The PDK used here is ASAP7 with modified .lib files: the timing, capacitance and power values were changed, while the .lef, .gds and wire RC files are unchanged. All results below are for the modified .lib, and differ from what the original PDK gives.

<file path="config.mk">
export PLATFORM = asap7
export DESIGN_NAME = regfile_writeback
export DESIGN_NICKNAME = d
export VERILOG_FILES = /design/src/rtl/regfile_writeback.sv
export SDC_FILE = /design/constraint.sdc
export NUM_CORES = 1
export LEC_CHECK = 0
export BUFFER_PORTS_ARGS = -buffer_cell BUFx4_ASAP7_75t_R
export CAP_MARGIN = 20
export CORE_ASPECT_RATIO = 0.8
export CORE_MARGIN = 0.5
export CORE_UTILIZATION = 25
export CORNER = TC
export CTS_CLUSTER_DIAMETER = 15
export DETAILED_ROUTE_END_ITERATION = 16
export GPL_TIMING_DRIVEN = 0
export PLACE_DENSITY = 0.42
export SLEW_MARGIN = 20
export SYNTH_ARGS = -nofsm -noshare
export SYNTH_HDL_FRONTEND = slang
export SYNTH_SLANG_ARGS = --single-unit
export TC_NLDM_LIB_FILES = /design/modified/asap7sc7p5t_AO_RVT_TT_nldm_211120.lib /design/modified/asap7sc7p5t_INVBUF_RVT_TT_nldm_220122.lib /design/modified/asap7sc7p5t_OA_RVT_TT_nldm_211120.lib /design/modified/asap7sc7p5t_SIMPLE_RVT_TT_nldm_211120.lib /design/modified/asap7sc7p5t_SEQ_RVT_TT_nldm_220123.lib
</file>
<file path="constraint.sdc">
# times in ps, capacitances in fF
create_clock -name clk -period 1050 [get_ports clk]
set_clock_uncertainty 15 [all_clocks]
set_input_delay 52.5 -clock clk [delete_from_list [all_inputs] [get_ports clk]]
set_output_delay 52.5 -clock clk [all_outputs]
set_load 1 [all_outputs]
</file>
<file path="src/rtl/regfile_writeback.sv">
// Writeback stage: arbitrates ALU and load results onto the register-file write port
// and keeps a load scoreboard for decode stalls. Optional bypass flags under WB_BYPASS_EN.
module regfile_writeback #(
    parameter int XLEN = 32,
    parameter int NREG = 32,
    parameter int RW   = $clog2(NREG)
) (
    input  logic            clk,
    input  logic            n_rst,
    input  logic            alu_valid,
    output logic            alu_ready,
    input  logic [RW-1:0]   alu_rd,
    input  logic [XLEN-1:0] alu_data,
    input  logic            ld_valid,
    output logic            ld_ready,
    input  logic [RW-1:0]   ld_rd,
    input  logic [XLEN-1:0] ld_data,
    input  logic            iss_valid,
    input  logic [RW-1:0]   iss_rd,
    output logic            iss_ready,
    input  logic [RW-1:0]   rsel1,
    input  logic [RW-1:0]   rsel2,
    output logic            busy1,
    output logic            busy2,
    output logic            wen,
    output logic [RW-1:0]   wsel,
    output logic [XLEN-1:0] wdat,
    output logic            byp1,
    output logic            byp2
);

    logic            last_grant_q, last_grant_d;
    logic            wen_q, wen_d;
    logic [RW-1:0]   wsel_q, wsel_d;
    logic [XLEN-1:0] wdat_q, wdat_d;
    logic [NREG-1:0] busy_q, busy_d;

    logic alu_go;
    logic ld_go;
    logic iss_set;

    // last_grant_q == 1 means the load unit won the previous transfer
    assign alu_go = alu_valid && (!ld_valid || last_grant_q);
    assign ld_go  = ld_valid && (!alu_valid || !last_grant_q);

    assign alu_ready = alu_go;
    assign ld_ready  = ld_go;

    always_comb begin
        last_grant_d = last_grant_q;
        if (ld_go) begin
            last_grant_d = 1'b1;
        end else if (alu_go) begin
            last_grant_d = 1'b0;
        end
    end

    // x0 writes are consumed but never reach the port; wsel/wdat only move on a real write
    always_comb begin
        wen_d  = 1'b0;
        wsel_d = wsel_q;
        wdat_d = wdat_q;
        if (ld_go) begin
            if (ld_rd != '0) begin
                wen_d  = 1'b1;
                wsel_d = ld_rd;
                wdat_d = ld_data;
            end
        end else if (alu_go) begin
            if (alu_rd != '0) begin
                wen_d  = 1'b1;
                wsel_d = alu_rd;
                wdat_d = alu_data;
            end
        end
    end

    assign iss_ready = !busy_q[iss_rd];
    assign iss_set   = iss_valid && iss_ready && (iss_rd != '0);
    assign busy1     = busy_q[rsel1];
    assign busy2     = busy_q[rsel2];

    assign busy_d[0] = 1'b0;

    // Per-register scoreboard bit: a same-cycle issue overrides a retiring load
    generate
        for (genvar gi = 1; gi < NREG; gi++) begin : g_sb
            logic hit_clr;
            logic hit_set;
            assign hit_clr    = ld_go && (ld_rd == RW'(gi));
            assign hit_set    = iss_set && (iss_rd == RW'(gi));
            assign busy_d[gi] = hit_set || (busy_q[gi] && !hit_clr);
        end
    endgenerate

    always_ff @(posedge clk) begin
        if (!n_rst) begin
            last_grant_q <= 1'b0;
            wen_q        <= 1'b0;
            wsel_q       <= '0;
            wdat_q       <= '0;
            busy_q       <= '0;
        end else begin
            last_grant_q <= last_grant_d;
            wen_q        <= wen_d;
            wsel_q       <= wsel_d;
            wdat_q       <= wdat_d;
            busy_q       <= busy_d;
        end
    end

    assign wen  = wen_q;
    assign wsel = wsel_q;
    assign wdat = wdat_q;

`ifdef WB_BYPASS_EN
    assign byp1 = wen_q && (wsel_q == rsel1) && (rsel1 != '0);
    assign byp2 = wen_q && (wsel_q == rsel2) && (rsel2 != '0);
`else
    assign byp1 = 1'b0;
    assign byp2 = 1'b0;
`endif

endmodule

</file>
<file path="asap7_excerpts/config.mk">
# Excerpt of asap7/config.mk
# A value set with ?= is a default, which the design's own settings replace.
export DONT_USE_CELLS          = *x1p*_ASAP7* *xp*_ASAP7*
export DONT_USE_CELLS          += SDF* ICG*
export IO_PLACER_H             ?= M4
export IO_PLACER_V             ?= M5
export MIN_ROUTING_LAYER       ?= M2
export MIN_CLK_ROUTING_LAYER   ?= M4
export MAX_ROUTING_LAYER       ?= M7
</file>
<file path="asap7_excerpts/tech.lef">
# Excerpt of asap7/lef/asap7_tech_1x_201209.lef
LAYER M2
  TYPE ROUTING ;
  DIRECTION HORIZONTAL ;
  WIDTH 0.018 ;
  PITCH 0.045 0.036 ;
END M2
LAYER M3
  TYPE ROUTING ;
  DIRECTION VERTICAL ;
  PITCH 0.036 ;
  WIDTH 0.018 ;
END M3
LAYER M4
  TYPE ROUTING ;
  DIRECTION HORIZONTAL ;
  PITCH 0.048 ;
  WIDTH 0.024 ;
END M4
LAYER M5
  TYPE ROUTING ;
  DIRECTION VERTICAL ;
  PITCH 0.048 ;
  WIDTH 0.024 ;
END M5
LAYER M6
  TYPE ROUTING ;
  DIRECTION HORIZONTAL ;
  PITCH 0.064 ;
  WIDTH 0.032 ;
END M6
LAYER M7
  TYPE ROUTING ;
  DIRECTION VERTICAL ;
  PITCH 0.064 ;
  WIDTH 0.032 ;
  TYPE ROUTING ;
  DIRECTION VERTICAL ;
END M7
# Excerpt of asap7/lef/asap7sc7p5t_28_R_1x_220121a.lef
SITE asap7sc7p5t
  CLASS CORE ;
  SIZE 0.054 BY 0.270 ;
END asap7sc7p5t
</file>
<file path="asap7_excerpts/setRC.tcl">
# Excerpt of asap7/setRC.tcl
# Resistance in kohm and capacitance in fF, per um of wire. Final timing uses extracted values instead.
set_layer_rc -layer M2 -resistance 4.62311E-02 -capacitance 1.84542E-01
set_layer_rc -layer M3 -resistance 3.63251E-02 -capacitance 1.53955E-01
set_layer_rc -layer M4 -resistance 2.03083E-02 -capacitance 1.89434E-01
set_layer_rc -layer M5 -resistance 1.93005E-02 -capacitance 1.71593E-01
set_layer_rc -layer M6 -resistance 1.18619E-02 -capacitance 1.76146E-01
set_layer_rc -layer M7 -resistance 1.25311E-02 -capacitance 1.47030E-01
set_wire_rc -signal -resistance 3.23151E-02 -capacitance 1.73323E-01
set_wire_rc -clock -resistance 5.13971E-02 -capacitance 1.44549E-01
</file>
<file path="asap7_excerpts/modified/cells.lib">
/* Modified .lib (not the original ASAP7 values) */
/* An excerpt, not the whole library; the values are the modified ones that the flow read. It holds,
   for a selection of cell families, the type with the most total area after synthesis of run 1.
   Some cells of the worst setup path after layout of run 1 are included. Some of that path's arcs
   have their delay table, with only the index points near the path's slews and loads. Of an arc's
   conditions, only those that set its delay on the path are kept. The other tables are samples, cut
   to their first index points. All files have the units and conditions of the first. Everything
   else is left out. */
/* /design/modified/asap7sc7p5t_AO_RVT_TT_nldm_211120.lib (modified) */
library (asap7sc7p5t_AO_RVT_TT_nldm_211120) {
  delay_model : table_lookup;
  capacitive_load_unit (1,ff);
  leakage_power_unit : "1pW";
  time_unit : "1ps";
  voltage_unit : "1V";
  nom_voltage : 0.7;
  lu_table_template (delay_template_7x7_x1) {
    variable_1 : input_net_transition;
    variable_2 : total_output_net_capacitance;
  }
  power_lut_template (power_template_7x7_x1) {
    variable_1 : input_transition_time;
    variable_2 : total_output_net_capacitance;
  }
  cell (AO21x1_ASAP7_75t_R) {
    area : 0.08748;
    leakage_power () {
      value : 117.693;
    }
    pin (Y) {
      direction : output;
      function : "(A1 * A2) + (B)";
      timing () {
        related_pin : "A1";
        timing_sense : positive_unate;
        timing_type : combinational;
        cell_rise (delay_template_7x7_x1) {
          index_1 ("5, 10");
          index_2 ("0.72, 1.44");
          values ( \
            "22.8868, 27.3788", \
            "24.4075, 28.8974" \
          );
        }
      }
      internal_power () {
        related_pin : "B";
        when : "(!A1 * !A2)";
        rise_power (power_template_7x7_x1) {
          index_1 ("5, 10");
          index_2 ("0.72, 1.44, 2.88");
          values ( \
            "0.0667075, 0.0693832, 0.0715737", \
            "0.0639619, 0.0664864, 0.0687575" \
          );
        }
      }
    }
    pin (A1) {
      direction : input;
      capacitance : 0.561585;
    }
    pin (A2) {
      direction : input;
      capacitance : 0.57572;
    }
    pin (B) {
      direction : input;
      capacitance : 0.576444;
    }
  }
}
/* /design/modified/asap7sc7p5t_INVBUF_RVT_TT_nldm_220122.lib (modified) */
library (asap7sc7p5t_INVBUF_RVT_TT_nldm_211120) {
  lu_table_template (delay_template_7x7_x1) {
    variable_1 : input_net_transition;
    variable_2 : total_output_net_capacitance;
  }
  cell (BUFx4_ASAP7_75t_R) {
    area : 0.10206;
    pin (Y) {
      direction : output;
      function : "A";
      timing () {
        related_pin : "A";
        timing_sense : positive_unate;
        timing_type : combinational;
        cell_fall (delay_template_7x7_x1) {
          index_1 ("5, 10");
          index_2 ("2.88, 5.76");
          values ( \
            "39.6138, 45.1199", \
            "42.1201, 47.5941" \
          );
        }
      }
    }
    pin (A) {
      direction : input;
      capacitance : 0.598014;
    }
  }
  cell (BUFx6f_ASAP7_75t_R) {
    area : 0.1458;
    leakage_power () {
      value : 748.968;
    }
    pin (Y) {
      direction : output;
      function : "A";
    }
    pin (A) {
      direction : input;
      capacitance : 1.33519;
    }
  }
  cell (INVx1_ASAP7_75t_R) {
    area : 0.04374;
    leakage_power () {
      value : 61.3906;
    }
    pin (Y) {
      direction : output;
      function : "!A";
      timing () {
        related_pin : "A";
        timing_sense : negative_unate;
        timing_type : combinational;
        cell_rise (delay_template_7x7_x1) {
          index_1 ("5, 10");
          index_2 ("0.72, 1.44, 2.88");
          values ( \
            "10.9824, 15.6476, 24.765", \
            "13.832, 18.4693, 27.5275" \
          );
        }
      }
    }
    pin (A) {
      direction : input;
      capacitance : 0.570334;
    }
  }
}
/* /design/modified/asap7sc7p5t_OA_RVT_TT_nldm_211120.lib (modified) */
library (asap7sc7p5t_OA_RVT_TT_nldm_211120) {
  lu_table_template (delay_template_7x7_x1) {
    variable_1 : input_net_transition;
    variable_2 : total_output_net_capacitance;
  }
  power_lut_template (power_template_7x7_x1) {
    variable_1 : input_transition_time;
    variable_2 : total_output_net_capacitance;
  }
  cell (OA211x2_ASAP7_75t_R) {
    area : 0.11664;
    leakage_power () {
      value : 299.463;
    }
    pin (Y) {
      direction : output;
      function : "(A1 * B * C) + (A2 * B * C)";
      timing () {
        related_pin : "B";
        timing_sense : positive_unate;
        timing_type : combinational;
        when : "(A1 * A2 * C)";
        cell_fall (delay_template_7x7_x1) {
          index_1 ("20, 40");
          index_2 ("1.44, 2.88");
          values ( \
            "50.5711, 55.6403", \
            "60.137, 65.1392" \
          );
        }
      }
      internal_power () {
        related_pin : "C";
        when : "(!A1 * A2 * B)";
        rise_power (power_template_7x7_x1) {
          index_1 ("5, 10, 20");
          index_2 ("1.44, 2.88");
          values ( \
            "0.142312, 0.146986", \
            "0.140821, 0.145601", \
            "0.13976, 0.144173" \
          );
        }
      }
    }
    pin (A1) {
      direction : input;
      capacitance : 0.380712;
    }
    pin (A2) {
      direction : input;
      capacitance : 0.403188;
    }
    pin (B) {
      direction : input;
      capacitance : 0.307173;
    }
    pin (C) {
      direction : input;
      capacitance : 0.315474;
    }
  }
}
/* /design/modified/asap7sc7p5t_SIMPLE_RVT_TT_nldm_211120.lib (modified) */
library (asap7sc7p5t_SIMPLE_RVT_TT_nldm_211120) {
  lu_table_template (delay_template_7x7_x1) {
    variable_1 : input_net_transition;
    variable_2 : total_output_net_capacitance;
  }
  cell (AND2x2_ASAP7_75t_R) {
    area : 0.08748;
    leakage_power () {
      value : 161.769;
    }
    pin (Y) {
      direction : output;
      function : "(A * B)";
    }
    pin (A) {
      direction : input;
      capacitance : 0.43016;
    }
    pin (B) {
      direction : input;
      capacitance : 0.468427;
    }
  }
  cell (AND3x1_ASAP7_75t_R) {
    area : 0.08748;
    pin (Y) {
      direction : output;
      function : "(A * B * C)";
      timing () {
        related_pin : "B";
        timing_sense : positive_unate;
        timing_type : combinational;
        cell_fall (delay_template_7x7_x1) {
          index_1 ("20, 40");
          index_2 ("0.72, 1.44");
          values ( \
            "17.3873, 19.7459", \
            "21.8827, 24.328" \
          );
        }
      }
    }
    pin (A) {
      direction : input;
      capacitance : 0.524882;
    }
    pin (B) {
      direction : input;
      capacitance : 0.492183;
    }
    pin (C) {
      direction : input;
      capacitance : 0.491538;
    }
  }
  cell (NAND2x1_ASAP7_75t_R) {
    area : 0.08748;
    leakage_power () {
      value : 124.993;
    }
    pin (Y) {
      direction : output;
      function : "(!A) + (!B)";
      timing () {
        related_pin : "A";
        timing_sense : negative_unate;
        timing_type : combinational;
        cell_fall (delay_template_7x7_x1) {
          index_1 ("20, 40, 80, 160");
          index_2 ("0.72, 1.44, 2.88");
          values ( \
            "15.8487, 19.5799, 26.2057", \
            "19.7014, 24.3006, 32.0456", \
            "24.2649, 30.5642, 40.4761", \
            "28.4499, 37.3804, 51.2859" \
          );
        }
      }
    }
    pin (A) {
      direction : input;
      capacitance : 0.970379;
    }
    pin (B) {
      direction : input;
      capacitance : 0.970524;
    }
  }
  cell (NOR2x1_ASAP7_75t_R) {
    area : 0.08748;
    leakage_power () {
      value : 153.457;
    }
    pin (Y) {
      direction : output;
      function : "(!A * !B)";
      timing () {
        related_pin : "A";
        timing_sense : negative_unate;
        timing_type : combinational;
        cell_rise (delay_template_7x7_x1) {
          index_1 ("5, 10, 20");
          index_2 ("0.72, 1.44");
          values ( \
            "9.59102, 12.4904", \
            "11.1448, 14.0671", \
            "13.6119, 16.8636" \
          );
        }
      }
    }
    pin (A) {
      direction : input;
      capacitance : 0.901224;
    }
    pin (B) {
      direction : input;
      capacitance : 0.915462;
    }
  }
  cell (OR2x2_ASAP7_75t_R) {
    area : 0.08748;
    leakage_power () {
      value : 147.182;
    }
    pin (Y) {
      direction : output;
      function : "(A) + (B)";
    }
    pin (A) {
      direction : input;
      capacitance : 0.547254;
    }
    pin (B) {
      direction : input;
      capacitance : 0.562425;
    }
  }
  cell (OR3x1_ASAP7_75t_R) {
    area : 0.08748;
    pin (Y) {
      direction : output;
      function : "(A) + (B) + (C)";
      timing () {
        related_pin : "C";
        timing_sense : positive_unate;
        timing_type : combinational;
        cell_fall (delay_template_7x7_x1) {
          index_1 ("5, 10, 20");
          index_2 ("0.72, 1.44");
          values ( \
            "47.2534, 53.2953", \
            "49.1351, 55.2137", \
            "52.6646, 58.7348" \
          );
        }
      }
    }
    pin (A) {
      direction : input;
      capacitance : 0.63883;
    }
    pin (B) {
      direction : input;
      capacitance : 0.597307;
    }
    pin (C) {
      direction : input;
      capacitance : 0.597616;
    }
  }
  cell (TIELOx1_ASAP7_75t_R) {
    area : 0.04374;
    leakage_power () {
      value : 3.06284;
    }
    pin (L) {
      direction : output;
      function : "0";
    }
  }
}
/* /design/modified/asap7sc7p5t_SEQ_RVT_TT_nldm_220123.lib (modified) */
library (asap7sc7p5t_SEQ_RVT_TT_nldm_220123) {
  lu_table_template (delay_template_7x7) {
    variable_1 : input_net_transition;
    variable_2 : total_output_net_capacitance;
  }
  power_lut_template (passive_power_template_7x1) {
    variable_1 : input_transition_time;
  }
  cell (DFFHQNx1_ASAP7_75t_R) {
    area : 0.2916;
    leakage_power () {
      value : 271.09;
    }
    pin (QN) {
      direction : output;
      function : "IQN";
      timing () {
        related_pin : "CLK";
        timing_sense : non_unate;
        timing_type : rising_edge;
        cell_rise (delay_template_7x7) {
          index_1 ("10, 20, 40");
          index_2 ("2.88, 5.76");
          values ( \
            "93.9845, 114.342", \
            "98.9705, 119.33", \
            "107.246, 127.599" \
          );
        }
      }
    }
    pin (CLK) {
      direction : input;
      capacitance : 0.450999;
      internal_power () {
        when : "(!D * !QN)";
        fall_power (passive_power_template_7x1) {
          index_1 ("5, 10, 20");
          values ( \
            "0.332825, 0.330835, 0.327413" \
          );
        }
      }
    }
    pin (D) {
      direction : input;
      capacitance : 0.530881;
    }
    ff (IQN,IQNN) {
      clocked_on : "CLK";
      next_state : "!D";
    }
  }
}
</file>
Results with the modified .lib:
# After elaboration in Yosys (flattened, before gate mapping)
# Index checks and enable logic that the tools add are counted.
# word_totals
ff_bits	71
in_bits	94
out_inout_bits	45
wordCells	263
# classes
order_cmp	3
eq_ne	63
mux	20
n_reduce_logical	171
# ops
operator	n
$eq 5x5->1 const B	32
$mux 32	4
$logic_and 1x1->1	97
$eq 5x4->1 const B	16
$eq 5x3->1 const B	8
$logic_not 1->1	35
$logic_or 1x1->1	33
$eq 5x2->1 const B	4
$mux 5	4
$lt 5x6->1 const B	3
$bmux 1 s5	3
$reduce_bool 5->1	3
$eq 5x1->1 const B	2
$mux 1	9
$reduce_bool 2->1	2
$reduce_and 3->1	1
$ne 2x1->1 const B	1

# Depth between registers and ports, before layout
# Gate-level depths: netlist of run 1.
# logic_depth
depth_word	7
depth_mapped	10

# Worst setup path before layout of run 1
# OpenSTA, ideal clock, no wires.
# synth_path
kind	reg-to-reg
startpoint	register last_grant_q
endpoint	register wdat_q[25] (netlist: wdat[25])
setup_ps	26.0
t_arrival_ps	418.3
slack_ps	590.7
path_stages_with_launch	9
n_path_buf	3
path_cell_list	DFFHQNx1 -> OAI21x1 -> OR4x1 -> OAI21x1 -> BUFx6f -> BUFx12f -> OR2x2 -> OA211x2 -> BUFx6f
# synth_between
elab_chain_len	5
elab_cells_between_ends	10
# synth_lines
element	line_no	rtl
start: declaration	32	logic last_grant_q, last_grant_d;
start signal: assignment	104	last_grant_q <= last_grant_d;
$logic_not 1->1	44	assign ld_go = ld_valid && (!alu_valid || !last_grant_q);
$logic_or 1x1->1	44	
$logic_and 1x1->1	44	
$ne 2x1->1 (no line) / $reduce_bool 2->1 (equally long branches)	--	
$reduce_and 3->1 (no line)	--	
end signal: assignment	107	wdat_q <= wdat_d;
end: declaration	35	logic [XLEN-1:0] wdat_q, wdat_d;
# Several ways; a longest one is shown, not always the timed one.
# A chain may end at the register's enable or synchronous reset.

# Worst setup path after layout of run 1
# layout_path
startpoint	register busy_q[7]
endpoint	output port busy1
# layout_between
elab_chain_len	2
# layout_lines
element	line_no	rtl
start: declaration	36	logic [NREG-1:0] busy_q, busy_d;
start signal: assignment	108	busy_q <= busy_d;
$bmux 1 s5	80	assign busy1 = busy_q[rsel1];
$mux 1 (not written as such)	80	
end: declaration	23	output logic busy1,
# Every way passes these cells. The select of a mux whose other input is x is not followed.

# Use of the excerpt's cells after synthesis of run 1
# synth_cell_usage
lib_cell	n	area_um2
DFFHQNx1	70	20.412
OA211x2	102	11.897
AO21x1	70	6.124
AND2x2	58	5.074
BUFx6f	32	4.666
NAND2x1	44	3.849
INVx1	87	3.805
OR2x2	39	3.412
AND3x1	25	2.187
OR3x1	25	2.187
NOR2x1	6	0.525
TIELOx1	1	0.044
other types (17)	93	9.200
total	652	73.381

# Worst setup path after layout of run 1, arc by arc
# Extracted parasitics: loads include the wires, and delays are computed at the effective capacitance, not at the whole load.
# layout_path_start
kind	reg-to-output
launch_clk_at_ps	105.5
# layout_arcs
lib_cell	arc	edge_in_out	wire_delay_in_ps	input_transition_ps	load_fF	cell_delay_ps
DFFHQNx1	CLK to QN	rise to rise	0.0	39.2	4.23	116.2
NAND2x1	A to Y	rise to fall	0.7	76.4	0.37	20.9
OA211x2	B to Y	fall to fall	0.0	27.5	0.81	51.9
OR3x1	C to Y	fall to fall	0.1	16.6	1.00	53.8
AND3x1	B to Y	fall to fall	0.2	23.4	0.78	18.3
OR3x1	C to Y	fall to fall	0.1	7.8	0.72	48.3
AND2x2	B to Y	fall to fall	0.1	19.8	0.67	19.9
BUFx4	A to Y	fall to fall	0.1	6.5	1.13	37.0
# layout_path_end
t_arrival_ps	473.1
required_time_ps	982.5
slack_ps	509.4

Results with the modified .lib:
==> summary.txt, run 1 <==
Floorplanning
  • I/O pin count: 139
  • Area of the core: 288 µm²
  • Std cell rows: 56
  • Die X-Extent: 20.2 µm
  • Initial standard-cell utilization of the core: 25.5%
  • Area of the die: 329 µm²
  • Vertical extent of the die: 16.3 µm

GRT
  • Total overflow reported by the global router: 0
  • First-pass GRT wire length: 3110 µm
  • Maximum number of pins on one net before global-route repair: 13
  • Global routing usage summed across all routing layers: 7.67%
  • Number of global-route vias before repair: 5888

Logic synthesis
  • Area fraction of the dominant cell type after synthesis: 27.8%
  • Post-Syn Area: 73.4 µm²
  • Basic-gate share of the synthesized area counting and, or, nand and nor cells: 26.4%
  • Library cells used by synthesis: 29
  • Post-Synthesis Mean Instance Area: 0.113 µm²
  • Total number of yosys warnings: 1
  • Combinational family with the most area after synthesis: compound AO/OA/AOI/OAI gates
  • Number of flip-flops and latches in the synthesized netlist: 70
  • Sequential cell area fraction in the yosys report: 27.8%
  • Ranking of synthesized cells by area: DFFHQNx1_ASAP7_75t_R 28%, OA211x2_ASAP7_75t_R 16%, AO21x1_ASAP7_75t_R 8.3%
  • Compound-Gate Fraction of Synth Area: 28.2%
  • Post-synthesis share of cell area spent on xor and xnor gates: 0%
  • Adder-cell share of the synthesized area: 0%
  • Leading area contributor after synthesis: DFFHQNx1_ASAP7_75t_R
  • Syn Inst Count: 652

STA
  • Transition time at the pin with the least slew margin: 98.7 ps
  • Final Setup Violations: 0
  • Setup repair after global routing missed its margin: false
  • Summed negative setup slack over all endpoints: 0 ps
  • Final clock period utilization by the worst path: 51.5%
  • Relative slew slack: 69.2%
  • Worst hold margin: 6.20 ps
  • Final max-slew violation count: 0
  • Hold violation count in the final report: 0
  • Crit path time final: 541 ps
  • Max Freq: 1.85 GHz

Detailed routing
  • Wire per inst: 2.29 µm
  • Total wirelength of the detailed-routed design: 2110 µm
  • Total number of vias: 6408
  • Number of DRC markers in iteration 0: 143
  • Number of iterations in the first detailed-routing pass: 4
  • Remaining design rule violation count: 0
  • Final ANT Viol Nets: 0
  • Via/cell ratio: 6.97

Setup path
  • Highest net fanout along the worst path: 4
  • Type of element capturing the critical path: output pin
  • Worst endpoint data arrival time: 473 ps
  • Worst endpoint required time: 983 ps
  • Critical Path Start Type: register
  • Endpoint of the lowest-slack register-to-register path: wdat[31]$_SDFFE_PN0P_
  • Crit Reg-Reg Startpoint: last_grant_q$_SDFFE_PN0P_
  • Reg2Reg Depth: 8
  • Register-to-register setup slack: 547 ps
  • Kind of critical path: register to output pin

Hold path
  • Depth of the worst hold-timing path: 4
  • Hold Crit Endpoint: busy_q[3]$_SDFF_PN0_
  • Class of the worst hold path: primary input to register
  • Hold path start: n_rst

Power
  • Total power per unit cell area: 1660 mW/mm²
  • Static leakage: 136 nW
  • Peak ir drop on the vdd network: 0.452 mV

Clock network
  • CTS tree: built
  • Count of clock tree sinks: 70
  • Post-CTS setup buffer count: 0
  • Total CTS buffers: 9
  • Skew-Pair Late Insertion Delay: 106 ps
  • Clock tree root buffer cell: BUFx4_ASAP7_75t_R
  • Cells resized by post-CTS repair: 0
  • Number of H-tree levels: 3
  • Maximum clock insertion buffer count: 2
  • Count of hold buffers inserted by post-cts repair: 4
  • Clock-pin slew of the registers on the worst-case setup and hold paths: 39 ps

Run
  • Max-capacitance violation count: 0

Placement
  • Detailed placement HPWL: 1680 µm
  • Cell total after placement: 900
  • Placer's final routability congestion estimate: 0.564
  • Number of buffers inserted by port buffering: 135

Finish
  • Commonest cells after routing, fill and taps aside: 144 x BUFx4_ASAP7_75t_R, 102 x OA211x2_ASAP7_75t_R, 87 x INVx1_ASAP7_75t_R
  • Area added between synthesis and finish: 26.2%
  • Most frequent standard cell in the layout excluding fill and tap cells: BUFx4_ASAP7_75t_R
  • Non-filler cells, final: 920
  • Final antenna diode count: 0
  • Number of nets in the layout: 897
  • Proportion of layout cells with a drive suffix above 1: 55.3%

Run status
  • Run status: complete, no violations
==> per-stage QoR <==
| stage | utilization [%] | power [mW] | setup WS (ps) | cell area (µm²) |
|---|---|---|---|---|
| 6_report | 32.1 | 0.154 | 509 | 92.6 |
| 5_1_grt | 32.1 | 0.161 | 490 | 92.6 |
| 4_1_cts | 32.1 | 0.155 | 505 | 92.6 |
| 3_5_place_dp | 31.4 | 0.109 | 544 | 90.5 |
| 3_3_place_gp | 31.4 | 0.109 | 546 | 90.5 |
| 2_1_floorplan | - | 0.0899 | 591 | 73.4 |
==> worst max path at each step <==
| stage | start | endpoint | slack [ps] | cells past startpoint |
|---|---|---|---|---|
| after global placement | alu_valid | wdat[8]$_SDFFE_PN0P_ | 546 | 10 |
| after floorplan | last_grant_q$_SDFFE_PN0P_ | wdat[25]$_SDFFE_PN0P_ | 591 | 8 |
| after global routing | busy_q[30]$_SDFF_PN0_ | busy1 | 490 | 7 |
| after detailed placement | alu_valid | wdat[13]$_SDFFE_PN0P_ | 544 | 10 |
| final | busy_q[7]$_SDFF_PN0_ | busy1 | 509 | 7 |
| after CTS | busy_q[22]$_SDFF_PN0_ | busy2 | 505 | 7 |
==> logic make-up after synthesis <==
kind of cell,count (synthesis)
and+or+nand+nor,217
AOI/OAI and AO/OA,195
other,1
DFF,70
buffers and inverters,169
==> state kept, by name, summed over array words and instances (netlist names) <==
signal / count
busy_q: 31
last_grant_q: 1
wdat: 32
wen: 1
wsel: 5
==> critical path, stage by stage (launching register included) <==
cell                  delay (ps)
DFFHQNx1_ASAP7_75t_R         116
NAND2x1_ASAP7_75t_R           21
OA211x2_ASAP7_75t_R           52
OR3x1_ASAP7_75t_R             54
AND3x1_ASAP7_75t_R            18
OR3x1_ASAP7_75t_R             48
AND2x2_ASAP7_75t_R            20
BUFx4_ASAP7_75t_R             37
==> cells in the mapped netlist <==
| library cell | count |
|---|---|
| OR3x1_ASAP7_75t_R | 25 |
| INVx1_ASAP7_75t_R | 87 |
| AND2x2_ASAP7_75t_R | 58 |
| NOR2x1_ASAP7_75t_R | 6 |
| AND5x1_ASAP7_75t_R | 3 |
| BUFx12f_ASAP7_75t_R | 3 |
| NAND2x1_ASAP7_75t_R | 44 |
| AO32x1_ASAP7_75t_R | 5 |
| OR4x1_ASAP7_75t_R | 5 |
| BUFx4f_ASAP7_75t_R | 1 |
| BUFx3_ASAP7_75t_R | 9 |
| AO21x1_ASAP7_75t_R | 70 |
| BUFx6f_ASAP7_75t_R | 32 |
| AND4x1_ASAP7_75t_R | 9 |
| OA211x2_ASAP7_75t_R | 102 |
| OAI21x1_ASAP7_75t_R | 4 |
| AOI21x1_ASAP7_75t_R | 1 |
| AO22x1_ASAP7_75t_R | 2 |
| OA21x2_ASAP7_75t_R | 9 |
| OR5x1_ASAP7_75t_R | 2 |
| AOI221x1_ASAP7_75t_R | 1 |
| OR2x2_ASAP7_75t_R | 39 |
| OA22x2_ASAP7_75t_R | 1 |
| DFFHQNx1_ASAP7_75t_R | 70 |
| BUFx2_ASAP7_75t_R | 34 |
| TIELOx1_ASAP7_75t_R | 1 |
| INVx2_ASAP7_75t_R | 3 |
| AND3x1_ASAP7_75t_R | 25 |
| NAND2x2_ASAP7_75t_R | 1 |
==> layout make-up <==
type,instances,area (µm²)
fill,1449,196
tie,2,0.0875
inverter,90,3.98
clock buffer,12,1.53
multi-input combinational,412,40.1
sequential,70,20.4
clock inverter,4,0.306
timing repair buffer,139,14.1
tap,112,3.27
buffer,79,8.84
==> routing by layer <==
layer / part of all wire (%) / GRT usage [%] / up-vias / wire (µm)
M7: 0 / 0 / - / 0
M6: 0 / 0 / 0 / 0
M5: 5.1 / 2.40 / 0 / 108
M4: 7.5 / 2.15 / 117 / 157
M3: 44 / 14.0 / 395 / 921
M2: 44 / 19.0 / 3402 / 918
M1: - / - / 2494 / -
==> report_power, final <==
part,switching [mW],internal [mW]
sequential,0.00145,0.0484
combinational,0.0275,0.0293
clock,0.0297,0.0173
Note: power is estimated with default switching activity, not from simulation.
==> run 2, diff against run 1 <==
ABC_AREA = 1   (was unset)
PLACE_DENSITY = 0.43   (was 0.42)
clock period = 460 ps   (was 1050 ps; I/O delays follow)
Results with the modified .lib:
==> summary.txt, run 2 <==
Power
  • Static leakage: 146 nW (+7.6%)
  • Total power per unit cell area: 3340 mW/mm² (+100%)
  • Peak ir drop on the vdd network: 1.04 mV (+130%)

STA
  • Final clock period utilization by the worst path: 99.2%
  • Setup repair after global routing missed its margin: true
  • Max Freq: 2.19 GHz
  • Transition time at the pin with the least slew margin: 178 ps (+79.4 ps)
  • Hold violation count in the final report: 0 (unchanged)
  • Crit path time final: 456 ps
  • Final max-slew violation count: 0 (unchanged)
  • Relative slew slack: 44.3% (-25 points)
  • Final Setup Violations: 0 (unchanged)

Detailed routing
  • Wire per inst: 2.11 µm (-7.6%)
  • Number of DRC markers in iteration 0: 123 (-14%)
  • Number of iterations in the first detailed-routing pass: 2 (-2)
  • Remaining design rule violation count: 0 (unchanged)
  • Total number of vias: 6918 (+8.0%)
  • Via/cell ratio: 6.28 (-9.9%)
  • Total wirelength of the detailed-routed design: 2330 µm (+11%)
  • Final ANT Viol Nets: 0 (unchanged)

Setup path
  • Highest net fanout along the worst path: 3 (-1)
  • Reg2Reg Depth: 11 (+3)
  • Critical path's most frequent cell: NOR2x1_ASAP7_75t_R
  • Worst-path cell chain: AO21x1 > AO21x1 > AOI21x1 > NOR2x1 > OAI21x1 > NOR2x1 > NOR2x1 > BUFx4f
  • Endpoint of the lowest-slack register-to-register path: busy_q[25]$_SDFF_PN0_
  • Register-to-register setup slack: 11 ps (-536 ps)
  • Worst endpoint data arrival time: 418 ps (-55 ps)
  • Kind of critical path: register to output pin
  • Worst endpoint required time: 422 ps (-560 ps)
  • Crit-path max cell delay: 125 ps (+8 ps)
  • Crit Reg-Reg Startpoint: busy_q[4]$_SDFF_PN0_
  • Critical Path Start Type: register
  • Slowest stage cell on the critical path: DFFHQNx2_ASAP7_75t_R
  • Type of element capturing the critical path: output pin

Floorplanning
  • Std cell rows: 56 (unchanged)
  • Area of the core: 290 µm² (+0.57%)
  • Area of the die: 332 µm² (+1.0%)
  • I/O pin count: 139 (unchanged)
  • Vertical extent of the die: 16.4 µm (+0.50%)
  • Die X-Extent: 20.3 µm (+0.50%)
  • Initial standard-cell utilization of the core: 25.6% (+0.12 points)

Logic synthesis
  • Ranking of synthesized cells by area: DFFHQNx1_ASAP7_75t_R 28%, AO21x1_ASAP7_75t_R 13%, AND2x2_ASAP7_75t_R 10%
  • Leading register cell type out of synthesis: DFFHQNx1_ASAP7_75t_R
  • Area fraction of the dominant cell type after synthesis: 27.5% (-0.29 points)
  • Total number of yosys warnings: 1 (unchanged)
  • Post-Synthesis Mean Instance Area: 0.108 µm² (-3.7%)
  • Fraction of synthesis flops using an asynchronous set or reset pin: 0% (unchanged)
  • Top cells by count, synth: 110 x AO21x1_ASAP7_75t_R, 99 x INVx1_ASAP7_75t_R, 86 x AND2x2_ASAP7_75t_R
  • Number of flip-flops and latches in the synthesized netlist: 70 (unchanged)
  • Library cells used by synthesis: 21 (-28%)
  • Syn Inst Count: 684 (+4.9%)
  • Leading area contributor after synthesis: DFFHQNx1_ASAP7_75t_R
  • Most common cell in the synthesized netlist: AO21x1_ASAP7_75t_R
  • Sequential cell area fraction in the yosys report: 27.5% (-0.29 points)
  • Post-Syn Area: 74.2 µm² (+1.1%)

Hold path
  • Class of the worst hold path: primary input to register
  • Hold path start: iss_rd[4]
  • Hold Crit Endpoint: busy_q[16]$_SDFF_PN0_
  • Depth of the worst hold-timing path: 6 (+2)

Clock network
  • Number of H-tree levels: 3 (unchanged)
  • Clock tree root buffer cell: BUFx4_ASAP7_75t_R
  • Count of clock tree sinks: 70 (unchanged)
  • CTS tree: built
  • Skew-Pair Late Insertion Delay: 104 ps (-3 ps)
  • Clock-pin slew of the registers on the worst-case setup and hold paths: 37 ps (-3 ps)
  • Total CTS buffers: 9 (unchanged)
  • Maximum clock insertion buffer count: 2 (unchanged)

Finish
  • Non-filler cells, final: 1102 (+20%)
  • Final design area excluding fillers: 104 µm² (+13%)
  • Most frequent standard cell in the layout excluding fill and tap cells: BUFx2_ASAP7_75t_R
  • Number of nets in the layout: 1080 (+20%)
  • Commonest cells after routing, fill and taps aside: 184 x BUFx2_ASAP7_75t_R, 139 x BUFx4_ASAP7_75t_R, 110 x AO21x1_ASAP7_75t_R
  • Number of filler instances in the final layout: 1578 (+8.9%)
  • Max FFs per register: 32 (unchanged)
  • Final antenna diode count: 0 (unchanged)
  • Proportion of layout cells with a drive suffix above 1: 50.6% (-4.7 points)
  • Area added between synthesis and finish: 40.6%

GRT
  • Routing usage on M4: 2.74% (+0.59 points)
  • Total overflow reported by the global router: 0 (unchanged)
  • First-pass GRT wire length: 3530 µm (+14%)
  • Global routing usage summed across all routing layers: 8.73% (+1.1 points)
  • M2 track demand over resource: 21.6% (+2.6 points)
  • GRT M3 Usage: 16.3% (+2.3 points)
  • Busiest metal layer after global routing: M2
  • Number of global-route vias before repair: 6554 (+11%)
  • Maximum number of pins on one net before global-route repair: 20 (+7)

Run
  • Max-capacitance violation count: 0 (unchanged)

Placement
  • Cell total after placement: 930 (+3.3%)
  • Placer's final routability congestion estimate: 0.578 (+2.4%)
  • Number of buffers inserted by port buffering: 133 (-1.5%)
  • Detailed placement HPWL: 1750 µm (+4.3%)
  • Area after DPL: 91.0 µm² (+0.63%)

Run status
  • Run status: complete, no violations
[run 2: cell type report]
class                   count  area [µm²]  share of cell area, %
tie cells                   2      0.0875                 0.0839
repair buffers            291        25.3                   24.2
flip-flops and latches     70        20.4                   19.6
well taps                 112        3.27                   3.13
clock inverters             5       0.423                  0.405
plain buffers              40        3.56                   3.41
inverters                 102        4.62                   4.43
clock buffers              10        1.09                   1.05
multi-input cells         470        45.5                   43.7
[run 2: logic make-up after synthesis]
group | share of synthesized area, %
compound gates | 37.6
simple gates | 23.7
buf+inv | 11.1
flops | 27.5
other cells | 0.0590
[run 2: metal layers]
| metal | wire length (µm) | vias to the layer above |
|---|---|---|
| M4 | 143 | 115 |
| M6 | 0 | 0 |
| M3 | 1030 | 298 |
| M1 | - | 2846 |
| M5 | 78 | 0 |
| M7 | 0 | - |
| M2 | 1070 | 3659 |
[run 2: repair_timing]
item,CTS,global route
hold buffers,146,8
resized for setup,5,4
endpoints found under the hold margin,69,8
setup buffers,4,0
setup endpoints to repair,4,3
cloned,0,0
pin swaps,5,1
[run 2: metrics by stage]
stage	util, %	TNS, ps	hold slack, ps	worst slack, ps	power, mW
after floorplan	-	0	7.86	57.1	0.196
after global placement	31.4	0	56.9	19.1	0.239
after detailed placement	31.4	0	57.5	20.7	0.239
after CTS	35.7	-1.63	0.0873	-1.63	0.351
after global routing	36.0	-25.1	0.277	-10.5	0.366
final	36.0	0	3.80	3.82	0.349
[run 2: critical path, delay by kind of cell, from the launching register on]
family,cells,cell delay (ps)
AO/OA/AOI/OAI,4,120
buffers and inverters,1,27
flip-flops,1,125
AND/OR/NAND/NOR,3,42
[run 2: how the worst max path moves through the flow]
stage	from	endpoint	slack [ps]	cells past startpoint
after floorplan	last_grant_q$_SDFFE_PN0P_	wdat[22]$_SDFFE_PN0P_	57	9
after global placement	last_grant_q$_SDFFE_PN0P_	wsel[3]$_SDFFE_PN0P_	19	9
after detailed placement	last_grant_q$_SDFFE_PN0P_	wsel[3]$_SDFFE_PN0P_	21	9
after CTS	busy_q[4]$_SDFF_PN0_	busy2	-2	8
after global routing	busy_q[4]$_SDFF_PN0_	busy2	-10	8
final	busy_q[4]$_SDFF_PN0_	busy1	4	8
[run 2: power by group]
group	switching [mW]	internal, mW	total, mW
combinational	0.0690	0.0638	0.133
clock	0.0688	0.0289	0.0977
sequential	0.00769	0.110	0.118
total	0.146	0.203	0.349
==> run 3, diff against run 2 <==
PLACE_DENSITY = unset   (was 0.43)
PLACE_DENSITY_LB_ADDON = 0.2   (was unset)
Results with the modified .lib:
==> summary.txt, run 3 (synthesized netlist as in run 2, its figures left out) <==
Run status
  • Run status: complete, no violations

GRT
  • Global routing usage summed across all routing layers: 8.46% (-0.26 points)
  • Number of global-route vias before repair: 6718 (+2.5%)
  • Total overflow reported by the global router: 0 (unchanged)
  • Maximum number of pins on one net before global-route repair: 20 (unchanged)
  • First-pass GRT wire length: 3480 µm (-1.5%)

STA
  • Hold violation count in the final report: 0 (unchanged)
  • Setup repair after global routing missed its margin: true
  • Worst Setup Slack, final: 10.3 ps (+6.53 ps)
  • Transition time at the pin with the least slew margin: 171 ps (-7.39 ps)
  • Worst hold margin: 6.40 ps (+2.60 ps)
  • Final Setup Violations: 0 (unchanged)
  • Final clock period utilization by the worst path: 97.8% (-1.4 points)
  • Final max-slew violation count: 0 (unchanged)
  • Relative slew slack: 46.6% (+2.3 points)
  • Max Freq: 2.22 GHz (+1.5%)
  • Crit path time final: 450 ps (-6.53 ps)

Floorplanning
  • Vertical extent of the die: 16.4 µm (unchanged)
  • Std cell rows: 56 (unchanged)
  • Die X-Extent: 20.3 µm (unchanged)
  • Area of the die: 332 µm² (unchanged)
  • I/O pin count: 139 (unchanged)
  • Initial standard-cell utilization of the core: 25.6% (unchanged)
  • Area of the core: 290 µm² (unchanged)

Setup path
  • Crit Reg-Reg Startpoint: busy_q[4]$_SDFF_PN0_
  • Critical Path Start Type: register
  • Worst endpoint data arrival time: 523 ps (+105 ps)
  • Highest net fanout along the worst path: 10 (+7)
  • Type of element capturing the critical path: register
  • Endpoint of the lowest-slack register-to-register path: busy_q[10]$_SDFF_PN0_
  • Kind of critical path: register to register
  • Register-to-register setup slack: 10 ps (about the same)
  • Worst endpoint required time: 534 ps (+112 ps)
  • Reg2Reg Depth: 11 (unchanged)

Placement
  • Placer's final routability congestion estimate: 0.569 (-1.6%)
  • Detailed placement HPWL: 1650 µm (-5.6%)
  • Cell total after placement: 930 (unchanged)
  • Number of buffers inserted by port buffering: 133 (unchanged)
  • Worst setup slack after placement: 20.3 ps (-0.356 ps)

Finish
  • Number of nets in the layout: 1090 (+0.93%)
  • Area added between synthesis and finish: 41.7%
  • Non-filler cells, final: 1113 (+1.0%)
  • Final antenna diode count: 0 (unchanged)
  • Most frequent standard cell in the layout excluding fill and tap cells: BUFx2_ASAP7_75t_R
  • Proportion of layout cells with a drive suffix above 1: 50.9% (+0.34 points)
  • Final Util: 36.3% (+0.27 points)
  • Max FFs per register: 32 (unchanged)
  • Commonest cells after routing, fill and taps aside: 189 x BUFx2_ASAP7_75t_R, 139 x BUFx4_ASAP7_75t_R, 110 x AO21x1_ASAP7_75t_R

Power
  • Total power draw: 0.353 mW (+1.4%)
  • Peak ir drop on the vdd network: 1.13 mV (+8.2%)
  • Static leakage: 148 nW (+1.3%)
  • Total power per unit cell area: 3360 mW/mm² (+0.60%)

Clock network
  • Total CTS buffers: 9 (unchanged)
  • Clock tree root buffer cell: BUFx4_ASAP7_75t_R
  • Skew-Pair Late Insertion Delay: 105 ps (about the same)
  • Number of H-tree levels: 3 (unchanged)
  • CTS tree: built
  • Maximum clock insertion buffer count: 2 (unchanged)
  • Clock-pin slew of the registers on the worst-case setup and hold paths: 36 ps (about the same)
  • Count of clock tree sinks: 70 (unchanged)

Detailed routing
  • Final ANT Viol Nets: 0 (unchanged)
  • Number of DRC markers in iteration 0: 141 (+15%)
  • Wire per inst: 2.03 µm (-3.8%)
  • Total wirelength of the detailed-routed design: 2260 µm (-2.8%)
  • Remaining design rule violation count: 0 (unchanged)
  • Number of iterations in the first detailed-routing pass: 3 (+1)
  • Via/cell ratio: 6.15 (-2.1%)
  • Total number of vias: 6842 (-1.1%)

Run
  • Max-capacitance violation count: 0 (unchanged)

Hold path
  • Depth of the worst hold-timing path: 5 (-1)
  • Hold path start: ld_data[30]
  • Class of the worst hold path: primary input to register
  • Hold Crit Endpoint: wdat[30]$_SDFFE_PN0P_
## run 3: what timing repair did
action	in CTS	in global routing
setup buffers	1	4
hold buffers	154	8
pin swaps	0	6
resized for setup	2	7
gates cloned	0	1
endpoints found under the setup margin	3	9
endpoints found under the hold margin	69	8
## run 3: how the worst max path moves through the flow
stage	end	slack (ps)	start
floorplan	wdat[22]$_SDFFE_PN0P_	57	last_grant_q$_SDFFE_PN0P_
global route	busy_q[10]$_SDFF_PN0_	-6	busy_q[4]$_SDFF_PN0_
global placement	wsel[3]$_SDFFE_PN0P_	21	last_grant_q$_SDFFE_PN0P_
CTS	busy1	2	busy_q[7]$_SDFF_PN0_
detailed placement	wsel[3]$_SDFFE_PN0P_	20	last_grant_q$_SDFFE_PN0P_
finish	busy_q[10]$_SDFF_PN0_	10	busy_q[4]$_SDFF_PN0_
## run 3: layout make-up
cell class                      instances  area, µm²
Multi-Input combinational cell        470       45.5
Clock buffer                           11       1.27
Buffer                                 40       3.57
Inverter                              102       4.62
Timing Repair Buffer                  301       26.0
Clock inverter                          5      0.394
Sequential cell                        70       20.4
Tap cell                              112       3.27
Fill cell                            1519        185
Tie cell                                2     0.0875
## run 3: through the flow
step / setup TNS [ps] / cell area (µm²)
after floorplan: 0 / 74.2
after global placement: 0 / 91.0
after detailed placement: 0 / 91.0
after CTS: 0 / 104
after global routing: -21.2 / 105
final: 0 / 105
## run 3: critical path, stage by stage (launching register included)
cell	delay, ps
DFFHQNx1_ASAP7_75t_R	112
BUFx3_ASAP7_75t_R	50
NOR2x1_ASAP7_75t_R	14
OAI21x1_ASAP7_75t_R	20
AOI21x1_ASAP7_75t_R	20
NOR2x1_ASAP7_75t_R	18
AND2x2_ASAP7_75t_R	19
OAI21x1_ASAP7_75t_R	35
BUFx6f_ASAP7_75t_R	58
OAI21x1_ASAP7_75t_R	21
BUFx3_ASAP7_75t_R	30
AND2x2_ASAP7_75t_R	17
## run 3: where the power goes
| group | switching, mW | total, mW | internal, mW | leakage (nW) |
|---|---|---|---|---|
| logic | 0.0693 | 0.134 | 0.0643 | 126 |
| registers | 0.00760 | 0.118 | 0.110 | 18.5 |
| clock network | 0.0690 | 0.102 | 0.0327 | 3.36 |
| total | 0.146 | 0.353 | 0.207 | 148 |
## run 3: per-layer routing
metal / vias up / share of wire [%] / track usage (%) / wire [µm]
M4: 112 / 7.1 / 2.61 / 160
M1: 2867 / - / - / -
M7: - / 0 / 0 / 0
M2: 3538 / 44 / 20.2 / 988
M3: 325 / 46 / 16.3 / 1050
M6: 0 / 0 / 0 / 0
M5: 0 / 3.0 / 2.17 / 69
